===== src/rtl/vpu_scanout.sv =====
// Display scanout for the VPU line buffer: reads one pixel per dot from port A,
// clears it behind the read, and produces registered color, dot_clk, hsync and vsync.
module vpu_scanout #(
    parameter int H_ACTIVE      = 320,
    parameter int H_BLANK       = 80,
    parameter int V_ACTIVE      = 240,
    parameter int V_BLANK       = 22,
    parameter int HSYNC_START   = 336,
    parameter int HSYNC_LEN     = 32,
    parameter int VSYNC_START   = 250,
    parameter int VSYNC_LEN     = 3,
    parameter int ADDR_W        = 9,
    parameter int DATA_W        = 32,
    parameter int CLEAR_ON_READ = 1
) (
    input  logic              clk,
    input  logic              rst_n,
    input  logic [10:0]       line_cycle,
    input  logic [8:0]        y,
    output logic              line_en,
    output logic              line_we,
    output logic [ADDR_W-1:0] line_addr,
    output logic [DATA_W-1:0] line_din,
    input  logic [DATA_W-1:0] line_dout,
    output logic              dot_clk,
    output logic [DATA_W-1:0] color,
    output logic              hsync,
    output logic              vsync
);

    localparam int LINE_CLKS   = 4 * (H_ACTIVE + H_BLANK);
    localparam int FRAME_LINES = V_ACTIVE + V_BLANK;

    if (H_ACTIVE > (1 << ADDR_W)) begin : g_addr_chk
        $error("vpu_scanout: H_ACTIVE does not fit in line_addr");
    end
    if (LINE_CLKS > 2048 || FRAME_LINES > 512) begin : g_timing_chk
        $error("vpu_scanout: line or frame length exceeds line_cycle/y range");
    end

    // Thresholds sized to the 9-bit dot and line indices they are compared with.
    localparam logic [8:0] H_ACT    = 9'(H_ACTIVE);
    localparam logic [8:0] V_ACT    = 9'(V_ACTIVE);
    localparam logic [8:0] HS_FIRST = 9'(HSYNC_START);
    localparam logic [8:0] HS_END   = 9'(HSYNC_START + HSYNC_LEN);
    localparam logic [8:0] VS_FIRST = 9'(VSYNC_START);
    localparam logic [8:0] VS_END   = 9'(VSYNC_START + VSYNC_LEN);
    localparam bit         CLEAR    = (CLEAR_ON_READ != 0);

    typedef enum logic [1:0] {
        PH_READ    = 2'd0,
        PH_WAIT    = 2'd1,
        PH_CAPTURE = 2'd2,
        PH_CLEAR   = 2'd3
    } phase_t;

    phase_t            ph;
    logic [8:0]        x;
    logic              active;
    logic              en_d, we_d, dot_clk_d, hsync_d, vsync_d;
    logic [ADDR_W-1:0] addr_d;
    logic [DATA_W-1:0] color_d;

    assign line_din = '0;

    // The phase comes straight from line_cycle, so the scan follows vpu_core with no local counter.
    always_comb begin
        // NOTE: every output of this block gets a default first so no path can infer a latch.
        en_d      = 1'b0;
        we_d      = 1'b0;
        addr_d    = line_addr;
        color_d   = color;
        ph        = phase_t'(line_cycle[1:0]);
        x         = line_cycle[10:2];
        active    = (x < H_ACT) && (y < V_ACT);
        dot_clk_d = line_cycle[1];
        hsync_d   = !((x >= HS_FIRST) && (x < HS_END));
        vsync_d   = !((y >= VS_FIRST) && (y < VS_END));

        case (ph)
            PH_READ: begin
                if (active) begin
                    en_d   = 1'b1;
                    addr_d = ADDR_W'(x);
                end
            end
            PH_WAIT: begin
                en_d = 1'b0;
            end
            PH_CAPTURE: begin
                color_d = active ? line_dout : '0;
            end
            PH_CLEAR: begin
                if (active && CLEAR) begin
                    en_d   = 1'b1;
                    we_d   = 1'b1;
                    addr_d = ADDR_W'(x);
                end
            end
        endcase
    end

    always_ff @(posedge clk) begin
        // NOTE: sequential state uses non-blocking assignments so all registers see pre-edge values.
        if (!rst_n) begin
            line_en   <= 1'b0;
            line_we   <= 1'b0;
            line_addr <= '0;
            color     <= '0;
            dot_clk   <= 1'b0;
            hsync     <= 1'b1;
            vsync     <= 1'b1;
        end else begin
            line_en   <= en_d;
            line_we   <= we_d;
            line_addr <= addr_d;
            color     <= color_d;
            dot_clk   <= dot_clk_d;
            hsync     <= hsync_d;
            vsync     <= vsync_d;
        end
    end

endmodule


===== config.mk =====
export PLATFORM = ihp-sg13g2
export DESIGN_NAME = vpu_scanout
export DESIGN_NICKNAME = d
export VERILOG_FILES = /design/src/rtl/vpu_scanout.sv
export SDC_FILE = /design/constraint.sdc
export NUM_CORES = 1
export LEC_CHECK = 0
export CORE_MARGIN = 24
export CORE_UTILIZATION = 40
export DETAILED_ROUTE_END_ITERATION = 16
export DONT_BUFFER_PORTS = 1
export SETUP_SLACK_MARGIN = 0.15
export SYNTH_ARGS = -nofsm -noshare
export SYNTH_HDL_FRONTEND = slang
export SYNTH_SLANG_ARGS = --single-unit

===== constraint.sdc =====
create_clock -name clk -period 1.1 [get_ports clk]
set_clock_uncertainty 0.2 [all_clocks]
set_input_delay 0.055 -clock clk [delete_from_list [all_inputs] [get_ports clk]]
set_output_delay 0.055 -clock clk [all_outputs]
set_load 0.02 [all_outputs]

Word-level counts from Yosys, hierarchy flattened
Index checks and enable logic that the tools add are counted.
- input port bits: 54
- logic and storage cells: 27
- flip-flop bits (word level): 46
- output and inout port bits: 78
- muxes and demuxes: 2
- reduce and logical (&&, ||, !) cells: 10
- order comparisons: 6
- equal/unequal tests: 2
- operator list (cell ; count):
    two-way mux 32 bit ; 1
    < comparator 9 x 8 -> 1 bit (second input constant) ; 2
    < comparator 9 bit (second input constant) ; 2
    >= comparator 9 x 8 -> 1 bit (second input constant) ; 1
    >= comparator 9 bit (second input constant) ; 1
    AND reduction 2 bit ; 3
    equality test 2 bit (second input constant) ; 2
    logical AND 1 bit ; 3
    logical NOT 1 bit ; 2
    logical NOT 2 bit ; 1
    OR reduction 2 bit ; 1
    two-way mux 1 bit ; 1

Longest topological paths before layout
Gate-level depths: netlist (run 1).
- word-level depth: 3
- depth in mapped cells: 6
- mapped depth without buffers: 4

Worst setup path before layout (run 1)
Ideal clock, no wire load.
- path kind: in2reg
- from: in line_cycle[8]
- to: reg line_addr[8]
- setup time: 0.122 ns
- stages: 6
- buffers on the path: 2
- data arrival time: 0.733 ns
- slack: 0.045 ns
- required time: 0.778 ns
- cell sequence: o21ai_1 -> nor2b_2 -> buf_8 -> and4_1 -> buf_8 -> mux2_1
- cells in the longest elaborated chain, start to end: 3
- RTL lines (item ; line ; text):
    start, declared ; 18 ; input logic [10:0] line_cycle,
    < comparator 9 bit ; 75 ; active = (x < H_ACT) && (y < V_ACT);
    logical AND 1 bit ; 75 ;
    AND reduction 2 bit (no source line) ; - ;
    end signal, assigned ; 116 ; line_addr <= addr_d;
    end, declared ; 22 ; output logic [ADDR_W-1:0] line_addr,
Every way passes these cells.
A chain may end at the register's enable or synchronous reset.

==> results of run 1 <==
sequential cells by signal (all words and copies together), names as in the netlist:
register and cells:
color 32, line_addr 9, dot_clk 1, hsync 1, line_en 1, line_we 1, vsync 1
power groups by stage:
stage | registers, mW | logic (mW) | clock network, mW
3_3_place_gp | 2.38 | 0.224 | 0
3_5_place_dp | 2.38 | 0.226 | 0
2_1_floorplan | 2.37 | 0.196 | 0
6_report | 2.35 | 0.358 | 0.672
5_1_grt | 2.35 | 0.390 | 0.752
4_1_cts | 2.35 | 0.341 | 0.700
cells by family (layout without fill, tap and decap cells):
family,Yosys count,in the layout,share of synthesized area [%]
AND/OR/NAND/NOR,96,96,21.7
buffers and inverters,55,97,10.7
flip-flops,46,46,55.2
AO/OA/AOI/OAI,33,33,7.33
multiplexers,10,10,4.44
other,2,78,0.355
XOR/XNOR,1,1,0.355
metrics by stage:
stage | util (%) | hold WS [ps] | TNS [ps]
CTS | 56.2 | -291 | 0
finish | 56.5 | -283 | 0
detailed placement | 46.6 | -58.4 | -22.8
floorplan | - | -64.3 | 0
global route | 56.5 | -296 | 0
global placement | 46.6 | -60.9 | 0
final cells by class:
class | count | area [um^2]
clock inverters | 2 | 10.9
fillers | 540 | 4310
repair buffers | 84 | 1240
clock buffers | 9 | 131
inverters | 2 | 10.9
multi-input cells | 140 | 1380
flip-flops and latches | 46 | 2250
tie cells | 78 | 566
timing repair:
action / 4_1_cts / 5_1_grt
endpoints found under the hold margin: 46 / 17
endpoints found under the setup margin: 0 / 9
gates resized for setup: 0 / 4
placed cells by master, fill, tap and decap left out, types with 2 or more instances in the layout:
master         count
mux2_1            10
nand2b_1           3
nand4_1           34
nor2_1             2
nand2_1           32
and2_1            19
buf_4             15
tiehi             46
a21oi_1           32
buf_8              8
buf_2              8
dfrbpq_1          46
and4_1             2
nor2b_1            2
dlygate4sd3_1     49
tielo             32
buf_1             13
inv_1              4
layer usage:
metal / up-vias / wire (um) / share of wire, %
Metal3: 16 / 5010 / 47
Metal5: - / 0 / 0
Metal2: 838 / 5660 / 53
Metal1: 1001 / - / -
Metal4: 0 / 43 / 0.40
worst min-delay path by stage:
stage | slack [ps] | cells after the start | start | to
2_1_floorplan | -60 | 1 | y[3] | vsync$_SDFF_PN1_
3_3_place_gp | -60 | 1 | y[3] | vsync$_SDFF_PN1_
3_5_place_dp | -60 | 1 | y[3] | vsync$_SDFF_PN1_
4_1_cts | -290 | 1 | line_cycle[0] | line_we$_SDFF_PN0_
5_1_grt | -300 | 1 | line_cycle[0] | line_we$_SDFF_PN0_
6_report | -280 | 1 | line_cycle[0] | line_we$_SDFF_PN0_
==> run_results.csv, run 1 <==
group,metric,value,unit
setup_path,worstSetupPathType,"input port to flip-flop",
setup_path,crit_family,"buffers and inverters",
setup_path,regToRegSetupSlack,330,ps
pwr,p_int,2.79,mW
timing,fin_crit_sh,83.7,%
clock_tree,postCtsHoldBufs,49,
global_routing,use_metal3,11.0,%
clock_tree,cts.sinks,46,
clock_tree,clockRootBuffer,"buf_4",
global_routing,grt.overflow.total,0,
die,die_x,149,um
global_routing,grt_pass1_vias,1923,
pwr,ir_drop,0.00496,V
global_routing,antenna_found_initial,0,
global_routing,grt_pass1_wl,15100,um
global_routing,metal4_usage,0,%
timing,finalWorstSetupSlack,180,ps
setup_path,critical_path.startpoint,"rst_n",
synthesis,ys_seq_elements,46,
synthesis,synth_top_area_share,55.2,%
finish,syn2layout_area_growth,37.0,%
clock_tree,cts_buffers,9,
setup_path,cp-endpoint,"line_addr[2]$_SDFFE_PN0P_",
place,place_congestion,0.575,
synthesis,ys_types,20,
timing,drv_fanout,0,
detailed_routing,drcViolationCount,0,
finish,antenna_cells,0,
timing,timing.hold.ws,-283,ps
pwr,power.leakage,303,nW
clock_tree,clk_pin_slew,50,ps
synthesis,synth_most_common_cell,"buf_1",
setup_path,crit_buf_inv,3,
die,core_area,9910,um^2
synthesis,synthTopCellsByCount,"buf_1, dfrbpq_1, nand4_1",
place,hpwl,8230,um
global_routing,gr-max-usage-layer,"Metal2",
finish,stdcell_area,5600,um^2
place,dp.cells,298,
detailed_routing,wl_per_cell,29.7,um
hold_path,worstHoldPathType,"input port to flip-flop",
finish,drive_above_1_share,8.86,%
timing,rsz0062_at_grt,"no",
timing,fin_crit,920,ps
setup_path,cp.depth,5,
clock_tree,insertion_delay,230,ps
pwr,clock_power_share,19.9,%
global_routing,grtUsagemetal2,15.7,%
pwr,switching_share,17.3,%
synthesis,yosys_warnings,1,
global_routing,grtUsageTotal,6.56,%
die,die_h,149,um
timing,setup_viol,0,
synthesis,synthTopCellsByArea,"dfrbpq_1, nand4_1, buf_1",
pwr,power_frac_seq,69.5,%
synthesis,yosysSeqAreaShare,55.2,%
pwr,power.share.combinational,10.6,%
detailed_routing,via_count,1855,
clock_tree,cts_buffer_depth,2,
synthesis,syn_inst,243,
die,row_count,26,
timing,hold_violations,21,
die,initial_core_util,41.2,%
run_status,violations,"negative hold slack",
setup_path,crit_path_start_kind,"input port",
place,dp_slack,-9.84,ps
setup_path,crit_path_cell_trace,"dlygate4sd3_1 > buf_2 > buf_4 > and2_1 > mux2_1",
detailed_routing,first_pass_iters,4,
detailed_routing,wl,10700,um
place,dpl_cell_area,4620,um^2
setup_path,arrival,840,ps
setup_path,path_max_fanout,8,
global_routing,grt_max_degree,19,
timing,maxSlewHeadroom,92.5,%
setup_path,endpoint_kind,"flip-flop",
detailed_routing,drtAntennaViolNets,0,
clock_tree,cts_tree,"done",
run_status,status,"finished with violations",
pwr,power_switching,0.586,mW
detailed_routing,drt-initial-drc-count,92,
setup_path,required,1020,ps
timing,worst_pin_slew,187,ps
setup_path,slowest_stage,"dlygate4sd3_1",
synthesis,synth_area_per_cell,16.8,um^2
pwr,p_per_area,604,nW/um^2
clock_tree,cts_max_level,3,
finish,finalNonFillerCells,361,
pwr,total_power,3.38,mW
timing,slew_viol_final,0,
finish,nNetsFinal,415,
place,io_buffers,0,
setup_path,slowest_delay,350,ps
synthesis,synth_area,4080,um^2
synthesis,synth_top_area_cell,"dfrbpq_1",
setup_path,rr_endpoint,"line_addr[2]$_SDFFE_PN0P_",
die,die_area,22200,um^2
die,taps,0,
job,cap_viol_max_count,0,
timing,max_freq,1090,MHz
die,pin_count,132,
setup_path,rr_startpoint,"line_addr[2]$_SDFFE_PN0P_",
setup_path,r2r_cells,2,
clock_tree,cts_setup_buffers,0,
synthesis,synth-main-ff-cell,"dfrbpq_1",
detailed_routing,vias_per_cell,5.14,
Power figures use the tool's default switching activity.
==> run 2: changes to the inputs <==
==> constraint.sdc (replaced) <==
create_clock -name clk -period 0.94 [get_ports clk]
set_clock_uncertainty 0.2 [all_clocks]
set_input_delay 0.047 -clock clk [delete_from_list [all_inputs] [get_ports clk]]
set_output_delay 0.047 -clock clk [all_outputs]
set_load 0.02 [all_outputs]
==> run_results.csv, run 2 (synthesis gave the netlist of run 1 again) <==
group,metric,value,unit
setup_path,regToRegSetupSlack,180,ps
setup_path,path_max_fanout,3,
place,hpwl,8310,um
hold_path,min_from,"rst_n",
pwr,clock_power_share,19.9,%
place,dpl_cell_area,4630,um^2
pwr,p_per_area,694,nW/um^2
detailed_routing,drtAntennaViolNets,0,
finish,antenna_cells,0,
timing,fin_crit,845,ps
clock_tree,cts.sinks,46,
timing,fin_crit_sh,89.9,%
finish,final_common_cell,"tiehi",
timing,finalWorstSetupSlack,95.1,ps
setup_path,crit_path_start_kind,"input port",
pwr,ir_drop,0.00795,V
hold_path,worstHoldPathType,"input port to flip-flop",
finish,layout.cells.most_common_list,"tiehi, dlygate4sd3_1, dfrbpq_1",
timing,hold_violations,44,
place,io_buffers,0,
detailed_routing,wl_per_cell,29.8,um
clock_tree,clockRootBuffer,"buf_4",
die,die_area,22200,um^2
die,die_x,149,um
global_routing,grt.overflow.total,0,
die,initial_core_util,41.2,%
clock_tree,cts_buffers,9,
global_routing,grt_pass1_vias,1980,
global_routing,grt_pass1_wl,15000,um
setup_path,rr_startpoint,"line_addr[0]$_SDFFE_PN0P_",
finish,drive_above_1_share,13.7,%
die,die_h,149,um
timing,setup_viol,0,
place,dp.cells,309,
timing,slew_viol_final,0,
setup_path,critical_path.startpoint,"y[5]",
setup_path,worstSetupPathType,"input port to flip-flop",
job,cap_viol_max_count,0,
finish,regMostFlops,"color",
setup_path,required,850,ps
clock_tree,cts_max_level,3,
pwr,power_switching,0.689,mW
detailed_routing,drcViolationCount,0,
timing,drv_fanout,0,
finish,largest_reg_flops,32,
finish,stdcell_area,5740,um^2
detailed_routing,vias_per_cell,5.08,
timing,maxSlewHeadroom,92.0,%
detailed_routing,via_count,1860,
run_status,violations,"negative hold slack",
global_routing,antenna_found_initial,0,
detailed_routing,drt-initial-drc-count,94,
place,dp_slack,-143,ps
detailed_routing,first_pass_iters,4,
global_routing,grt_max_degree,22,
pwr,power.share.combinational,11.2,%
detailed_routing,wl,10900,um
timing,worst_pin_slew,200,ps
timing,rsz0062_at_grt,"yes",
pwr,p_int,3.29,mW
finish,reg_top3,"color: 32 flops, line_addr: 9 flops",
clock_tree,postCtsHoldBufs,44,
clock_tree,insertion_delay,230,ps
die,taps,0,
clock_tree,cts_buffer_depth,2,
pwr,switching_share,17.3,%
pwr,power_frac_seq,68.9,%
finish,syn2layout_area_growth,40.4,%
place,place_congestion,0.576,
setup_path,endpoint_kind,"flip-flop",
finish,finalNonFillerCells,366,
clock_tree,clk_pin_slew,50,ps
pwr,power.leakage,300,nW
clock_tree,cts_tree,"done",
setup_path,arrival,750,ps
die,core_area,9910,um^2
run_status,status,"finished with violations",
timing,max_freq,1180,MHz
timing,timing.hold.ws,-295,ps
die,pin_count,132,
global_routing,grtUsageTotal,6.45,%
finish,nNetsFinal,420,
die,row_count,26,
## run 2: changes by cell type in the layout (fill, tap and decap cells not counted), sizes merged
cell,delta
dlygate4sd3,-6
buf,+11
## run 2: layout make-up
class / instances / area, um^2
timing repair buffer: 89 / 1360
tie: 78 / 566
clock buffer: 9 / 131
inverter: 2 / 10.9
sequential: 46 / 2270
fill: 534 / 4170
clock inverter: 2 / 10.9
multi-input combinational: 140 / 1390
## run 2: power by group through the flow
stage / clock network [mW] / registers, mW / logic [mW]
final: 0.791 / 2.74 / 0.446
after global routing: 0.901 / 2.74 / 0.483
after floorplan: 0 / 2.77 / 0.234
after CTS: 0.815 / 2.74 / 0.399
after detailed placement: 0 / 2.77 / 0.275
after global placement: 0 / 2.77 / 0.272
## run 2: final timing paths
kind	to	cells past startpoint
max	line_addr[6]$_SDFFE_PN0P_	5
min	vsync$_SDFF_PN1_	1
max reg2reg	line_addr[0]$_SDFFE_PN0P_	2
min reg2reg	color[24]$_SDFFE_PN0P_	2
## run 2: metal layers
metal,global-route usage (%),wire length (um),up-vias
Metal1,-,-,1013
Metal2,14.5,5480,824
Metal4,0,123,0
Metal3,11.6,5310,23
Metal5,0,0,-
## run 2: timing repair
action	CTS	global route
resized for setup	14	26
setup endpoints to repair	38	47
gates cloned	0	0
endpoints found under the hold margin	46	44
pin swaps	1	23
setup buffers	1	2
## run 2: critical path, cell delays in order
cell,delay (ps)
nor2b_2,90
nand4_1,200
and4_2,180
buf_2,100
mux2_1,140
## run 2: metrics by stage
stage	hold slack, ps	power (mW)	util [%]	setup TNS, ps
6_report	-295	3.98	57.9	0
5_1_grt	-318	4.13	57.9	0
4_1_cts	-303	3.95	55.9	0
3_5_place_dp	-70.5	3.05	46.8	-4390
3_3_place_gp	-70.9	3.04	46.8	-3940
2_1_floorplan	-72.3	3.00	-	-860
==> run 3: changes to the inputs <==
--- a/config.mk
+++ b/config.mk
@@ -9,6 +9,7 @@
 export CORE_UTILIZATION = 40
 export DETAILED_ROUTE_END_ITERATION = 16
 export DONT_BUFFER_PORTS = 1
+export PLACE_DENSITY = 0.56
 export SETUP_SLACK_MARGIN = 0.15
 export SYNTH_ARGS = -nofsm -noshare
 export SYNTH_HDL_FRONTEND = slang
==> run_results.csv, run 3 (synthesis gave the netlist of run 1 again) <==
group,metric,value,unit
run_status,status,"finished with violations",
run_status,violations,"negative hold slack",
die,initial_core_util,41.2,%
setup_path,arrival,760,ps
job,cap_viol_max_count,0,
finish,ff_latch_area,2270,um^2
setup_path,required,850,ps
pwr,total_power,3.99,mW
finish,layout.cells.most_common_list,"tiehi, dlygate4sd3_1, dfrbpq_1",
setup_path,rr_endpoint,"line_addr[2]$_SDFFE_PN0P_",
detailed_routing,wl_metal4,75,um
clock_tree,cts_max_level,3,
detailed_routing,vias_per_cell,5.13,
setup_path,r2r_cells,2,
timing,max_freq,1190,MHz
die,core_area,9910,um^2
global_routing,grt.overflow.total,0,
place,place_congestion,0.570,
global_routing,grt_pass1_wl,15100,um
hold_path,worstHoldPathType,"input port to flip-flop",
finish,final_common_cell,"tiehi",
finish,nNetsFinal,418,
finish,regMostFlops,"color",
clock_tree,insertion_delay,230,ps
detailed_routing,drtAntennaViolNets,0,
pwr,p_per_area,689,nW/um^2
setup_path,slowest_delay,140,ps
global_routing,antenna_found_initial,0,
timing,fin_crit_sh,89.7,%
finish,fin_util,58.4,%
die,taps,0,
detailed_routing,wl_per_cell,29.0,um
clock_tree,cts_buffers,9,
timing,fin_crit,843,ps
timing,timing.hold.ws,-302,ps
timing,slew_viol_final,0,
detailed_routing,drt-initial-drc-count,101,
die,pin_count,132,
global_routing,grt_pass1_vias,1987,
die,die_h,149,um
setup_path,endpoint_kind,"flip-flop",
finish,reg_top3,"color: 32 flops, line_addr: 9 flops",
place,io_buffers,0,
die,row_count,26,
timing,maxSlewHeadroom,93.0,%
place,dpl_cell_area,4680,um^2
global_routing,grtUsageTotal,6.44,%
setup_path,crit_path_start_kind,"input port",
setup_path,critical_path.startpoint,"y[5]",
setup_path,crit_buf_inv,2,
detailed_routing,wl_metal2,5600,um
finish,antenna_cells,0,
setup_path,crit_path_cell_trace,"nor2b_1 > nand4_1 > buf_2 > and4_1 > buf_8 > mux2_1",
finish,syn2layout_area_growth,41.8,%
clock_tree,clockRootBuffer,"buf_4",
clock_tree,cts_tree,"done",
detailed_routing,wl,10600,um
timing,drv_fanout,0,
timing,final.setup.tns,0,ps
detailed_routing,top_layer,"Metal4",
setup_path,path_max_fanout,8,
detailed_routing,via_count,1868,
detailed_routing,drcViolationCount,0,
finish,stdcell_area,5790,um^2
finish,largest_reg_flops,32,
finish,multi_input_area,1380,um^2
clock_tree,cts_buffer_depth,2,
detailed_routing,route.metal3.wl,4880,um
die,die_x,149,um
place,hpwl,8080,um
detailed_routing,first_pass_iters,4,
timing,worst_pin_slew,176,ps
setup_path,worstSetupPathType,"input port to flip-flop",
setup_path,regToRegSetupSlack,160,ps
clock_tree,clk_pin_slew,50,ps
setup_path,crit_family,"simple AND/OR/NAND/NOR gates",
setup_path,cp.depth,6,
finish,drive_above_1_share,13.5,%
pwr,power.leakage,296,nW
clock_tree,cts.sinks,46,
timing,hold_violations,44,
setup_path,cp-endpoint,"line_addr[4]$_SDFFE_PN0P_",
setup_path,rr_startpoint,"line_addr[2]$_SDFFE_PN0P_",
setup_path,slowest_stage,"nand4_1",
pwr,ir_drop,0.00569,V
timing,rsz0062_at_grt,"yes",
finish,num-fill-cells,536,
die,die_area,22200,um^2
timing,setup_viol,0,
global_routing,grt_max_degree,22,
run 3: area by class of cell:
class	instances	share of cell area, %
tie cells	78	9.78
repair buffers	87	24.5
inverters	2	0.188
multi-input cells	140	23.9
clock inverters	2	0.188
flip-flops and latches	46	39.2
clock buffers	9	2.26
run 3: per-layer routing:
layer	track usage, %	vias to the layer above
Metal1	-	1004
Metal2	15.5	849
Metal3	10.7	15
Metal4	0	0
Metal5	0	-
run 3: metrics by stage:
stage / setup WS [ps] / instances / hold slack (ps)
after floorplan: -92.6 / 319 / -72.3
after detailed placement: -117 / 306 / -67.8
after global placement: -92.5 / 306 / -70.4
after CTS: 143 / 358 / -307
final: 97.2 / 364 / -302
after global routing: 59.4 / 364 / -323
run 3: report_power, final:
part	switching [mW]	internal, mW	total, mW
logic	0.210	0.246	0.456
registers	0.0458	2.70	2.74
clock network	0.432	0.359	0.791
total	0.688	3.30	3.99
run 3: timing repair:
action / in CTS / in global routing
hold endpoints to repair: 46 / 44
hold buffers: 41 / 1
pin swaps: 1 / 25
resized for setup: 11 / 22
setup buffers: 0 / 5
setup endpoints to repair: 30 / 44
run 3: worst min-delay path by stage:
stage          startpoint                 end  slack, ps  depth (start not counted)
6_report            rst_n  line_en$_SDFF_PN0_       -300                          1
5_1_grt             rst_n  line_en$_SDFF_PN0_       -320                          1
4_1_cts             rst_n  line_en$_SDFF_PN0_       -310                          1
3_5_place_dp         y[3]    vsync$_SDFF_PN1_        -70                          1
3_3_place_gp         y[3]    vsync$_SDFF_PN1_        -70                          1
2_1_floorplan        y[3]    vsync$_SDFF_PN1_        -70                          1
